<file path="config.mk">
export PLATFORM = asap7
export DESIGN_NAME = mutative_miss_handler
export DESIGN_NICKNAME = d
export VERILOG_FILES = /design/src/rtl/mutative_miss_handler.sv
export SDC_FILE = /design/constraint.sdc
export NUM_CORES = 1
export LEC_CHECK = 0
export ABC_CLOCK_PERIOD_IN_PS = 233
export BUFFER_PORTS_ARGS = -buffer_cell BUFx2_ASAP7_75t_R
export CAP_MARGIN = 10
export CORE_AREA = 1 1 39.9 40.1
export CORNER = BC
export CTS_BUF_LIST = BUFx8_ASAP7_75t_R
export CTS_CLUSTER_SIZE = 24
export DETAILED_ROUTE_END_ITERATION = 6
export DIE_AREA = 0 0 40.9 41.1
export GPL_TIMING_DRIVEN = 0
export PLACE_DENSITY_LB_ADDON = 0.3
export SYNTH_ARGS = -nofsm -noshare
export SYNTH_HDL_FRONTEND = slang
export SYNTH_SLANG_ARGS = --single-unit
</file>
<file path="constraint.sdc">
# times in ps, capacitances in fF
create_clock -name clk -period 233 [get_ports clk]
set_clock_uncertainty 5 [all_clocks]
set_input_delay 34.95 -clock clk [delete_from_list [all_inputs] [get_ports clk]]
set_output_delay 34.95 -clock clk [all_outputs]
set_load 10 [all_outputs]
</file>
<file path="src/rtl/mutative_miss_handler.sv">
// Cache miss handler: optional dirty-victim writeback, line fetch, a single
// array fill cycle with a PLRU touch, then a one-cycle done pulse.
// Saturating counters track accepted misses and writebacks.
module mutative_miss_handler #(
  parameter int WAYS         = 8,
  parameter int WAY_IDX_BITS = 3,
  parameter int LINE_BITS    = 256
) (
  input  logic                    clk,
  input  logic                    rst_n,
  input  logic                    miss_req,
  input  logic [31:0]             miss_addr,
  input  logic [WAY_IDX_BITS-1:0] evict_way,
  input  logic                    victim_valid,
  input  logic                    victim_dirty,
  input  logic [31:0]             victim_addr,
  input  logic [LINE_BITS-1:0]    victim_data,
  output logic                    mem_read,
  output logic                    mem_write,
  output logic [31:0]             mem_addr,
  output logic [LINE_BITS-1:0]    mem_wdata,
  input  logic [LINE_BITS-1:0]    mem_rdata,
  input  logic                    mem_resp,
  output logic [WAYS-1:0]         fill_we,
  output logic [LINE_BITS-1:0]    fill_data,
  output logic [31:0]             fill_addr,
  output logic                    plru_touch,
  output logic [WAY_IDX_BITS-1:0] plru_way,
  output logic                    busy,
  output logic                    done,
  output logic [15:0]             miss_cnt,
  output logic [15:0]             wb_cnt
);

  typedef enum logic [2:0] {
    S_IDLE  = 3'd0,
    S_WB    = 3'd1,
    S_FETCH = 3'd2,
    S_FILL  = 3'd3,
    S_DONE  = 3'd4
  } state_t;

  state_t                  state_q, state_d;
  logic [31:0]             miss_addr_q;
  logic [31:0]             victim_addr_q;
  logic [LINE_BITS-1:0]    victim_data_q;
  logic [WAY_IDX_BITS-1:0] way_q;
  logic [LINE_BITS-1:0]    fill_data_q;
  logic [31:0]             fill_addr_q;
  logic [WAY_IDX_BITS-1:0] plru_way_q;
  logic [15:0]             miss_cnt_q, miss_cnt_d;
  logic [15:0]             wb_cnt_q, wb_cnt_d;
  logic                    accept_s;
  logic                    wb_needed_s;
  logic                    fetch_done_s;

  // Counters stop at all-ones instead of wrapping.
  function automatic logic [15:0] sat_inc(input logic [15:0] v);
    sat_inc = (v == 16'hFFFF) ? v : (v + 16'd1);
  endfunction

  // One-hot way select for the fill write enable.
  function automatic logic [WAYS-1:0] way_onehot(input logic [WAY_IDX_BITS-1:0] w);
    way_onehot = {{(WAYS-1){1'b0}}, 1'b1} << w;
  endfunction

  // A miss is only taken in IDLE; requests while busy are ignored.
  assign accept_s     = (state_q == S_IDLE) && miss_req;
  // An invalid victim never needs writing back, whatever its dirty bit says.
  assign wb_needed_s  = victim_valid && victim_dirty;
  assign fetch_done_s = (state_q == S_FETCH) && mem_resp;

  assign fill_data = fill_data_q;
  assign fill_addr = fill_addr_q;
  assign plru_way  = plru_way_q;
  assign miss_cnt  = miss_cnt_q;
  assign wb_cnt    = wb_cnt_q;

  // State register.
  always_ff @(posedge clk or negedge rst_n) begin
    if (!rst_n) begin
      state_q <= S_IDLE;
    end else begin
      state_q <= state_d;
    end
  end

  // Next-state logic; mem_resp only matters in WB and FETCH.
  always_comb begin
    state_d = state_q;
    case (state_q)
      S_IDLE: begin
        if (accept_s) begin
          state_d = wb_needed_s ? S_WB : S_FETCH;
        end else begin
          state_d = S_IDLE;
        end
      end
      S_WB: begin
        if (mem_resp) begin
          state_d = S_FETCH;
        end else begin
          state_d = S_WB;
        end
      end
      S_FETCH: begin
        if (mem_resp) begin
          state_d = S_FILL;
        end else begin
          state_d = S_FETCH;
        end
      end
      S_FILL:  state_d = S_DONE;
      S_DONE:  state_d = S_IDLE;
      default: state_d = S_IDLE;
    endcase
  end

  // Output decode from the current state and latched miss context.
  always_comb begin
    mem_read   = 1'b0;
    mem_write  = 1'b0;
    mem_addr   = 32'd0;
    mem_wdata  = {LINE_BITS{1'b0}};
    fill_we    = {WAYS{1'b0}};
    plru_touch = 1'b0;
    busy       = 1'b1;
    done       = 1'b0;
    case (state_q)
      S_IDLE: busy = 1'b0;
      S_WB: begin
        mem_write = 1'b1;
        mem_addr  = victim_addr_q;
        mem_wdata = victim_data_q;
      end
      S_FETCH: begin
        mem_read = 1'b1;
        mem_addr = miss_addr_q;
      end
      S_FILL: begin
        fill_we    = way_onehot(plru_way_q);
        plru_touch = 1'b1;
      end
      S_DONE:  done = 1'b1;
      default: busy = 1'b0;
    endcase
  end

  // Saturating miss / writeback counter next values.
  always_comb begin
    miss_cnt_d = miss_cnt_q;
    wb_cnt_d   = wb_cnt_q;
    if (accept_s) begin
      miss_cnt_d = sat_inc(miss_cnt_q);
      if (wb_needed_s) begin
        wb_cnt_d = sat_inc(wb_cnt_q);
      end else begin
        wb_cnt_d = wb_cnt_q;
      end
    end else begin
      miss_cnt_d = miss_cnt_q;
      wb_cnt_d   = wb_cnt_q;
    end
  end

  // Counter registers.
  always_ff @(posedge clk or negedge rst_n) begin
    if (!rst_n) begin
      miss_cnt_q <= 16'd0;
      wb_cnt_q   <= 16'd0;
    end else begin
      miss_cnt_q <= miss_cnt_d;
      wb_cnt_q   <= wb_cnt_d;
    end
  end

  // Latch the miss context on acceptance; the fill outputs load when the
  // fetch completes and then hold until the next fill.
  always_ff @(posedge clk or negedge rst_n) begin
    if (!rst_n) begin
      miss_addr_q   <= 32'd0;
      victim_addr_q <= 32'd0;
      victim_data_q <= {LINE_BITS{1'b0}};
      way_q         <= {WAY_IDX_BITS{1'b0}};
      fill_data_q   <= {LINE_BITS{1'b0}};
      fill_addr_q   <= 32'd0;
      plru_way_q    <= {WAY_IDX_BITS{1'b0}};
    end else begin
      if (accept_s) begin
        miss_addr_q   <= miss_addr;
        victim_addr_q <= victim_addr;
        victim_data_q <= victim_data;
        way_q         <= evict_way;
      end
      if (fetch_done_s) begin
        fill_data_q <= mem_rdata;
        fill_addr_q <= miss_addr_q;
        plru_way_q  <= way_q;
      end
    end
  end

endmodule

</file>
==> results of run 1 <==
==> routing by layer <==
metal | track usage [%] | vias up | routed length, um
M1 | - | 16000 | -
M2 | 25.6 | 24400 | 6200
M3 | 21.2 | 4613 | 8690
M4 | 6.79 | 1042 | 3060
M5 | 5.48 | 18 | 1360
M6 | 0.137 | 8 | 7
M7 | 0 | - | 0
==> worst max-delay path, delay by kind of cell, from the launching register on <==
kind | cells | cell delay, ps
buf+inv | 5 | 90
simple gates | 2 | 43
flops | 1 | 47
==> layout by cell type, fill, tap and decap left out, drive strengths merged <==
cell and count:
XNOR2 22, CKINVDC 5, NAND2 41, AO211 1
BUF 3544, OR5 3, OA211 1, DFFASRHQN 649
AOI21 1, OR4 13, OR3 15, AND4 1
OAI22 32, TIEHI 649, AND2 268, OR2 3
AO21 582, INV 376, NOR2 583, OAI21 5
OA21 38, AO221 1, AND3 11, NOR3 5
==> cell families (layout without fill, tap and decap cells) <==
kind of cell,after synthesis,in the layout,synth area share [%]
simple gates,943,943,19.8
compound gates,661,661,14.4
flops,649,649,58.5
buf+inv,504,3925,6.44
xor+xnor,22,22,0.842
other cells,1,649,0.0104
==> stage by stage <==
step	hold WS [ps]	setup TNS [ps]	util (%)	setup slack, ps	power (uW)
after global routing	-0.411	-41403	50.0	-101	30000
after CTS	-30.9	-37523	44.5	-85.7	28300
after global placement	37.8	-450913	36.3	-772	23200
after detailed placement	33.8	-24177	36.4	-54.4	23000
final	7.29	-32275	50.0	-83.9	29300
after floorplan	13.0	-590	-	-2.95	19600
==> report_power, final <==
group / internal (uW) / total (uW) / leakage (uW) / switching [uW]
clock network: 1950 / 3640 / 0.0165 / 1690
registers: 7050 / 8570 / 0.0744 / 1520
logic: 6390 / 17100 / 0.314 / 10700
total: 15400 / 29300 / 0.405 / 13900
==> state kept, by name, indices dropped and copies added (netlist names) <==
name	flops
fill_addr	32
fill_data	256
miss_addr_q	32
miss_cnt	16
plru_way	3
state_q	3
victim_addr_q	32
victim_data_q	256
way_q	3
wb_cnt	16
==> area by class of cell <==
class	count	area [um^2]	share of cell area [%]
Buffer	172	17.7	2.34
Clock buffer	97	17.0	2.25
Clock inverter	49	3.99	0.530
Inverter	332	14.6	1.93
Multi-Input combinational cell	1626	153	20.3
Sequential cell	649	246	32.6
Tap cell	361	10.5	1.40
Tie cell	649	28.4	3.76
Timing Repair Buffer	3275	263	34.8
==> repair_timing <==
action                                   CTS  global route
endpoints found under the setup margin   638          1187
hold buffers                            1034           985
gates cloned                              12            16
hold endpoints to repair                 680           555
gates resized for setup                  801           203
pin swaps                                  1             9
setup buffers                              5             9
==> final timing paths <==
check                                      to  slack [ps]  depth (start not counted)
min reg2reg                         wb_cnt[7]          39                          1
min in group asynchronous       fill_data[60]           9                          4
max                             mem_wdata[68]         -84                          7
max reg2reg                       plru_way[0]         -39                          7
max in group asynchronous  victim_data_q[173]         -32                          6
min                            fill_data[108]           7                          5
==> metrics.txt, run 1 <==
category of the most critical setup path=register to output port; RSZ-0062 raised after global routing=yes; violations in the final reports=slew limit, setup timing; fraction of registers with async set or reset after synthesis=100%; clock tree root buffer cell=BUFx8; buffer levels on the longest clock path=3; Slowest-stage cell, CP=DFFASRHQNx1; cell with the most instances on the worst path=BUFx6f; biggest cell delay along the critical path=47 ps; top cell types by occurrence after synthesis=DFFASRHQNx1 (649), NOR2x1 (583), AO21x1 (582), INVx1 (331), AND2x2 (268); cell row count=144; number of global-route vias before repair=36,300; global-route wire length before repair=23,800 um; crit path time final=317 ps; worst hold start=mem_rdata[108]; cells after synthesis=2,780; transition time of the tightest slew-check pin=393 ps; Overflow after GRT=0; post-DR wirelength/cell=2.68 um; Post-Place Cell Area=550 um^2; Setup violations, final=875; post-route cell area=754 um^2; crit path launch=state_q[2]; fill cell count=6,668; pin count of the biggest net entering global routing=115; fraction of layout instances using a drive strength above 1=58.4%; setup slack of the critical path after layout=-83.9 ps; number of I/O pins=1,209; final non-filler cell total=7,210; die height=41.1 um; top-area cell type share of the netlist area=58.5%; required time worst endpoint=193 ps; flops & latches, synth=649; starting density of the core=27.9%; die area=1680 um^2; detailed-route wire length=19,300 um; highest fanout seen on the critical path=10; H-tree lvl count=3; Max Clock Freq=3160 MHz; CTS sink count=649; run status=complete, but fails checks; count of synthesis-stage warnings from yosys=1; CP Data Arrival Time=277 ps; post-synthesis cell type count=27; count of antenna-violating nets left after detailed routing=0; most common flop cell mapped by yosys=DFFASRHQNx1; count of maximum capacitance violations=0; most common cell in the netlist=DFFASRHQNx1; Vias=46,100; Chip Width=40.9 um; number of instances in the placed design=5,003; final max-slew violation count=55; Critical Path Sink Type=output port; clock latency reported for the late side of the worst-skew pair=76 ps; Overall Global Routing Usage=11.9%; final weighted congestion in routability-driven placement=0.617; Power Density=38,800 nW/um^2; top cells by area in the synthesized netlist=DFFASRHQNx1 (59%), NOR2x1 (12%), AO21x1 (12%); critical path cell sequence=INVx1, OR3x2, BUFx6f, BUFx12f, BUFx6f, NOR2x1, BUFx6f; Port Buffers=1,208; area overhead of the layout relative to synthesis=79.4%; startpoint of the worst register-to-register path=state_q[0]; Leakage=0.405 uW; Hold Fails Final Rpt=0; clock buffers created by TritonCTS=82; final antenna diode count=0; average size of a mapped cell=0.151 um^2; half-perimeter wire length of the detailed placement result=13,100 um; share of the yosys chip area belonging to registers=58.5%; TritonCTS clock tree=done; largest area contributor in the netlist=DFFASRHQNx1; number of violations reported at the end of detailed-routing iteration 0=814; type of the worst min-delay path=input port to register; maximum vdd ir drop=10.0 mV; startpoint types=register; final routed DRC violation total=0; final clock period utilization by the worst path=136%; clock slew at the register clock pins of the worst setup and hold paths=12 ps; drt via density=6.40; Synth Cell Area=421 um^2; relative max-transition margin=-22.7%; core box area=1510 um^2; number of nets at the end of the flow=7,372; Pre-antenna DRT Iters=6
(Power assumes the default switching activity.)
==> run 2: changes to the inputs <==
Settings changed: CELL_PAD_IN_SITES_DETAIL_PLACEMENT set to 1, CELL_PAD_IN_SITES_GLOBAL_PLACEMENT set to 2, CORE_AREA 1 1 39.9 40.1 to 0.8 0.8 41.1 41.3, DIE_AREA 0 0 40.9 41.1 to 0 0 41.9 42.1.
==> run 2 against run 1 <==
Effect of this change: non-clock buffer count increased by 30; fmax increased by 0.85%; clock power increased by 5.8%; utilization decreased by 2.9 points; setup slack improved by 2.7 ps; flip-flop and latch count unchanged; critical path depth increased by 1; register-to-register slack improved by 8 ps; the flow still finishes with violations (slew limit, setup timing); final area increased by 1.1%; total power increased by 2.0%.
==> metrics.txt, run 2 (synthesis gave the netlist of run 1 again) <==
run status=complete, but fails checks; violations in the final reports=slew limit, setup timing; count of antenna-violating nets left after detailed routing=0; number of I/O pins=1,209; transition time of the tightest slew-check pin=383 ps; Port Buffers=1,208; pin count of the biggest net entering global routing=108; cell with the most instances on the worst path=BUFx6f; die area=1760 um^2; post-route cell area=762 um^2; count of maximum capacitance violations=0; setup_tns=-31,628 ps; Setup violations, final=983; Critical Path Sink Type=output port; final clock period utilization by the worst path=135%; Max Clock Freq=3180 MHz; Hold Fails Final Rpt=0; Pre-antenna DRT Iters=4; starting density of the core=25.9%; core box area=1620 um^2; routed wire length on M4=2420 um; final non-filler cell total=7,253; startpoint types=register; Chip Width=41.9 um; clock buffers created by TritonCTS=83; global-route wire length before repair=24,700 um; required time worst endpoint=193 ps; end of the worst register-to-register path=fill_data[202]; post-DR wirelength/cell=2.85 um; most frequent cells in the layout=BUFx2 (3,094), DFFASRHQNx1 (649), TIEHIx1 (649), AO21x1 (582), NOR2x1 (493); final routed DRC violation total=0; clock tree root buffer cell=BUFx8; M2 WL=7080 um; Leakage=0.418 uW; crit path time final=314 ps; clock slew at the register clock pins of the worst setup and hold paths=12 ps; CP Data Arrival Time=274 ps; setup slack of the critical path after layout=-81.2 ps; startpoint of the worst register-to-register path=state_q[2]; final weighted congestion in routability-driven placement=0.608; number of instances in the placed design=5,015; worst hold start=miss_addr[30]; type of the worst min-delay path=input port to register; most frequent standard cell in the layout excluding fill and tap cells=BUFx2; cell row count=149; area overhead of the layout relative to synthesis=81.3%; biggest cell delay along the critical path=44 ps; Power Density=39,200 nW/um^2; TritonCTS clock tree=done; maximum vdd ir drop=8.88 mV; number of cell instances on the worst register-to-register path=9; critical path cell sequence=INVx1, OR3x2, BUFx6f, BUFx12f, BUFx6f, BUFx12f, NOR2x1, BUFx6f; final antenna diode count=0; Post-Place Cell Area=550 um^2; half-perimeter wire length of the detailed placement result=13,500 um; die height=42.1 um; clock latency reported for the late side of the worst-skew pair=77 ps; detailed-route wire length=20,700 um; sink of the worst hold path=miss_addr_q[30]; number of violations reported at the end of detailed-routing iteration 0=892; setup slack of the worst register-to-register path=-31 ps; Slowest-stage cell, CP=DFFASRHQNx1; highest fanout seen on the critical path=11; number of global-route vias before repair=37,400; Vias=45,600; Overflow after GRT=0; RSZ-0062 raised after global routing=yes; fraction of layout instances using a drive strength above 1=58.6%; final max-slew violation count=85; number of nets at the end of the flow=7,403; H-tree lvl count=3; drt via density=6.29; Overall Global Routing Usage=11.8%; CTS sink count=649; category of the most critical setup path=register to output port; count of cells along the worst hold path=5; final worst hold slack=7.26 ps; buffer levels on the longest clock path=3; relative max-transition margin=-19.8%; M3 Wirelength=9840 um
[run 2: changes by cell type in the layout (fill, tap and decap cells not counted), sizes merged]
cell and change:
BUF +41, CKINVDC -2, INV -8
[run 2: routing by layer]
layer	GRT usage, %	vias to the layer above	share of wire [%]
M7	0	-	0.0097
M2	24.9	25100	34
M6	0.0528	6	0.039
M4	6.06	906	12
M3	21.9	3528	48
M5	5.50	6	6.4
M1	-	16100	-
[run 2: cell type report]
type,count,area [um^2]
clock inverters,39,2.90
clock buffers,108,18.9
plain buffers,170,17.6
tie cells,649,28.4
fillers,11500,858
multi-input cells,1626,153
flip-flops and latches,649,246
well taps,373,10.9
repair buffers,3307,270
inverters,332,14.6
[run 2: worst max-delay path by stage]
| stage | from | end | slack, ps | cells past startpoint |
|---|---|---|---|---|
| final | state_q[2] | mem_wdata[185] | -81 | 8 |
| after global routing | state_q[2] | mem_wdata[147] | -98 | 8 |
| after CTS | state_q[1] | mem_wdata[90] | -90 | 9 |
| after detailed placement | state_q[1] | mem_wdata[117] | -50 | 7 |
| after global placement | rst_n | victim_data_q[168] | -781 | 1 |
| after floorplan | state_q[1] | mem_wdata[100] | -3 | 6 |
[run 2: repair_timing]
item                                     CTS  global route
setup buffers                             15            33
resized for setup                        448           685
endpoints found under the hold margin    649           579
gates cloned                              11            17
endpoints found under the setup margin   604          1149
pin swaps                                  1            16
hold buffers                            1038           985
[run 2: critical path, delay by kind of cell (launching register included)]
kind,cells,cell delay [ps]
simple gates,2,40
buf+inv,6,97
flops,1,44
[run 2: through the flow]
step | utilization [%] | total power [uW] | worst slack [ps]
finish | 47.0 | 29900 | -81.2
global route | 47.0 | 30700 | -98.2
CTS | 40.9 | 28100 | -89.6
detailed placement | 34.0 | 23000 | -50.4
global placement | 33.8 | 23100 | -781
floorplan | - | 19600 | -2.95
[run 2: power by group]
group          switching (uW)  leakage, uW  internal (uW)
sequential               1530       0.0744           7050
clock                    1710       0.0178           2140
combinational           10800        0.326           6700
==> run 3: changes to the inputs <==
Settings changed: ABC_CLOCK_PERIOD_IN_PS 233 to 320, HOLD_SLACK_MARGIN set to 15.0, SLEW_MARGIN set to 40.
Clock period 233 ps to 320 ps, I/O delays scaled along.
==> run 3 against run 2 <==
Effect of this change: the run ends with setup timing unresolved; combinational power decreased by 26%; clock power decreased by 24%; non-clock buffer count increased by 18; final area decreased by 2.6%; worst hold slack improved by 17 ps; flip-flop and latch count unchanged; via count decreased by 1.4%.
==> metrics.txt, run 3 (synthesis gave the netlist of run 1 again) <==
die height=42.1 um; routed wire length on M4=2340 um; Overflow after GRT=0; sequential cell fraction of total power=28.0%; number of nets at the end of the flow=7,422; crit path time final=324 ps; end of the worst register-to-register path=fill_data[233]; number of global-route vias before repair=37,100; post-route total power=22,000 uW; Setup violations, final=11; TritonCTS clock tree=done; post-DR wirelength/cell=2.69 um; Overall Global Routing Usage=11.7%; Max Clock Freq=3080 MHz; clock buffers created by TritonCTS=84; number of I/O pins=1,209; drt via density=6.18; setup slack of the critical path after layout=-4.35 ps; M3 Wirelength=9190 um; Critical Path Sink Type=output port; most frequent standard cell in the layout excluding fill and tap cells=BUFx2; crit path launch=state_q[2]; most frequent cells in the layout=BUFx2 (3,183), DFFASRHQNx1 (649), TIEHIx1 (649), AO21x1 (582), NOR2x1 (567); fill cell count=11,500; starting density of the core=25.9%; Vias=45,000; clock tree root buffer cell=BUFx8; area of all sequential standard cells=246 um^2; power dissipated by switching net loads=10,100 uW; multi-input combinational cell area=148 um^2; setup slack of the worst register-to-register path=48 ps; Chip Width=41.9 um; detailed-route wire length=19,600 um; final weighted congestion in routability-driven placement=0.608; count of antenna-violating nets left after detailed routing=0; Power Density=29,600 nW/um^2; highest fanout seen on the critical path=10; final max-slew violation count=0; startpoint of the worst register-to-register path=state_q[2]; clock latency reported for the late side of the worst-skew pair=75 ps; run status=complete, but fails checks; H-tree lvl count=3; final worst hold slack=23.9 ps; buffer levels on the longest clock path=3; Pre-antenna DRT Iters=4; Clock Power Share=13.4%; maximum vdd ir drop=6.10 mV; final clock period utilization by the worst path=101%; final routed DRC violation total=0; pin count of the biggest net entering global routing=74; startpoint types=register; transition time of the tightest slew-check pin=228 ps; fraction of layout instances using a drive strength above 1=57.7%; Hold Fails Final Rpt=0; Leakage=0.385 uW; violations in the final reports=setup timing; cell row count=149; category of the most critical setup path=register to output port; total internal power=11,900 uW; count of maximum capacitance violations=0; last element of the critical path=mem_wdata[189]; CTS sink count=649; required time worst endpoint=267 ps; number of cell instances on the worst register-to-register path=10; CP Data Arrival Time=271 ps; M2 WL=6730 um; type of the worst min-delay path=input port to async pin; Port Buffers=1,208; half-perimeter wire length of the detailed placement result=13,600 um; core box area=1620 um^2; number of violations reported at the end of detailed-routing iteration 0=848; clock slew at the register clock pins of the worst setup and hold paths=12 ps; RSZ-0062 raised after global routing=yes; Net Sw Frac=45.9%; final antenna diode count=0; area overhead of the layout relative to synthesis=76.6%; Comb pwr share=58.7%; die area=1760 um^2; global-route wire length before repair=24,600 um; relative max-transition margin=28.7%
-- run 3: cell types whose count changed in the layout (fill, tap and decap cells not counted), moves of 7 or more --
cell     change
NOR2x2      -74
NOR2x1      +74
BUFx4f      +87
BUFx16f      +7
BUFx8        +9
BUFx12f     -44
BUFx2       +89
BUFx6f     -201
BUFx3       +85
-- run 3: timing repair --
item / 4_1_cts / 5_1_grt
endpoints found under the setup margin: 295 / 294
gates cloned: 3 / 2
hold endpoints to repair: 689 / 568
setup buffers: 7 / 4
hold buffers: 1038 / 1049
pin swaps: 0 / 4
resized for setup: 364 / 211
-- run 3: power groups by stage --
stage	Sequential, uW	Combinational, uW	Clock [uW]
after global routing	6230	13300	3080
after floorplan	6060	8190	0
after global placement	6310	10500	0
final	6160	12900	2940
after detailed placement	6170	10600	0
after CTS	6120	12200	2970
-- run 3: final cells by class --
| type | instances | share of cell area (%) |
|---|---|---|
| clock inverters | 35 | 0.336 |
| flip-flops and latches | 649 | 33.1 |
| well taps | 373 | 1.46 |
| inverters | 332 | 1.96 |
| repair buffers | 3324 | 34.4 |
| clock buffers | 118 | 2.78 |
| tie cells | 649 | 3.82 |
| plain buffers | 171 | 2.08 |
| multi-input cells | 1626 | 20.0 |
-- run 3: worst min path at each step --
| stage | endpoint | slack, ps |
|---|---|---|
| after floorplan | fill_addr[0] | 26 |
| after global placement | wb_cnt[7] | 39 |
| after detailed placement | wb_cnt[7] | 39 |
| after CTS | fill_data[138] | -22 |
| after global routing | state_q[0] | 17 |
| final | fill_data[64] | 24 |
-- run 3: per-stage QoR --
| step | TNS (ps) | area [um^2] | instances | worst slack, ps | utilization, % |
|---|---|---|---|---|---|
| final | -11.6 | 743 | 7277 | -4.35 | 45.8 |
| after global routing | -2759 | 743 | 7277 | -20.9 | 45.8 |
| after CTS | -2220 | 659 | 6220 | -16.0 | 40.7 |
| after detailed placement | 0 | 551 | 5019 | 25.0 | 34.0 |
| after global placement | -398008 | 548 | 5009 | -707 | 33.8 |
| after floorplan | 0 | 449 | 3428 | 71.0 | - |
-- run 3: metal layers --
layer	share of wire, %	track usage, %
M2	34	24.3
M3	47	21.8
M4	12	6.49
M5	6.6	5.67
M6	0.092	0.165
M7	0	0
-- run 3: critical path, stage by stage (launching register included) --
cell,delay [ps]
DFFASRHQNx1,44
INVx1,10
OR3x2,29
BUFx6f,18
BUFx12f,20
BUFx12f,20
NOR2x1,13
BUFx6f,18
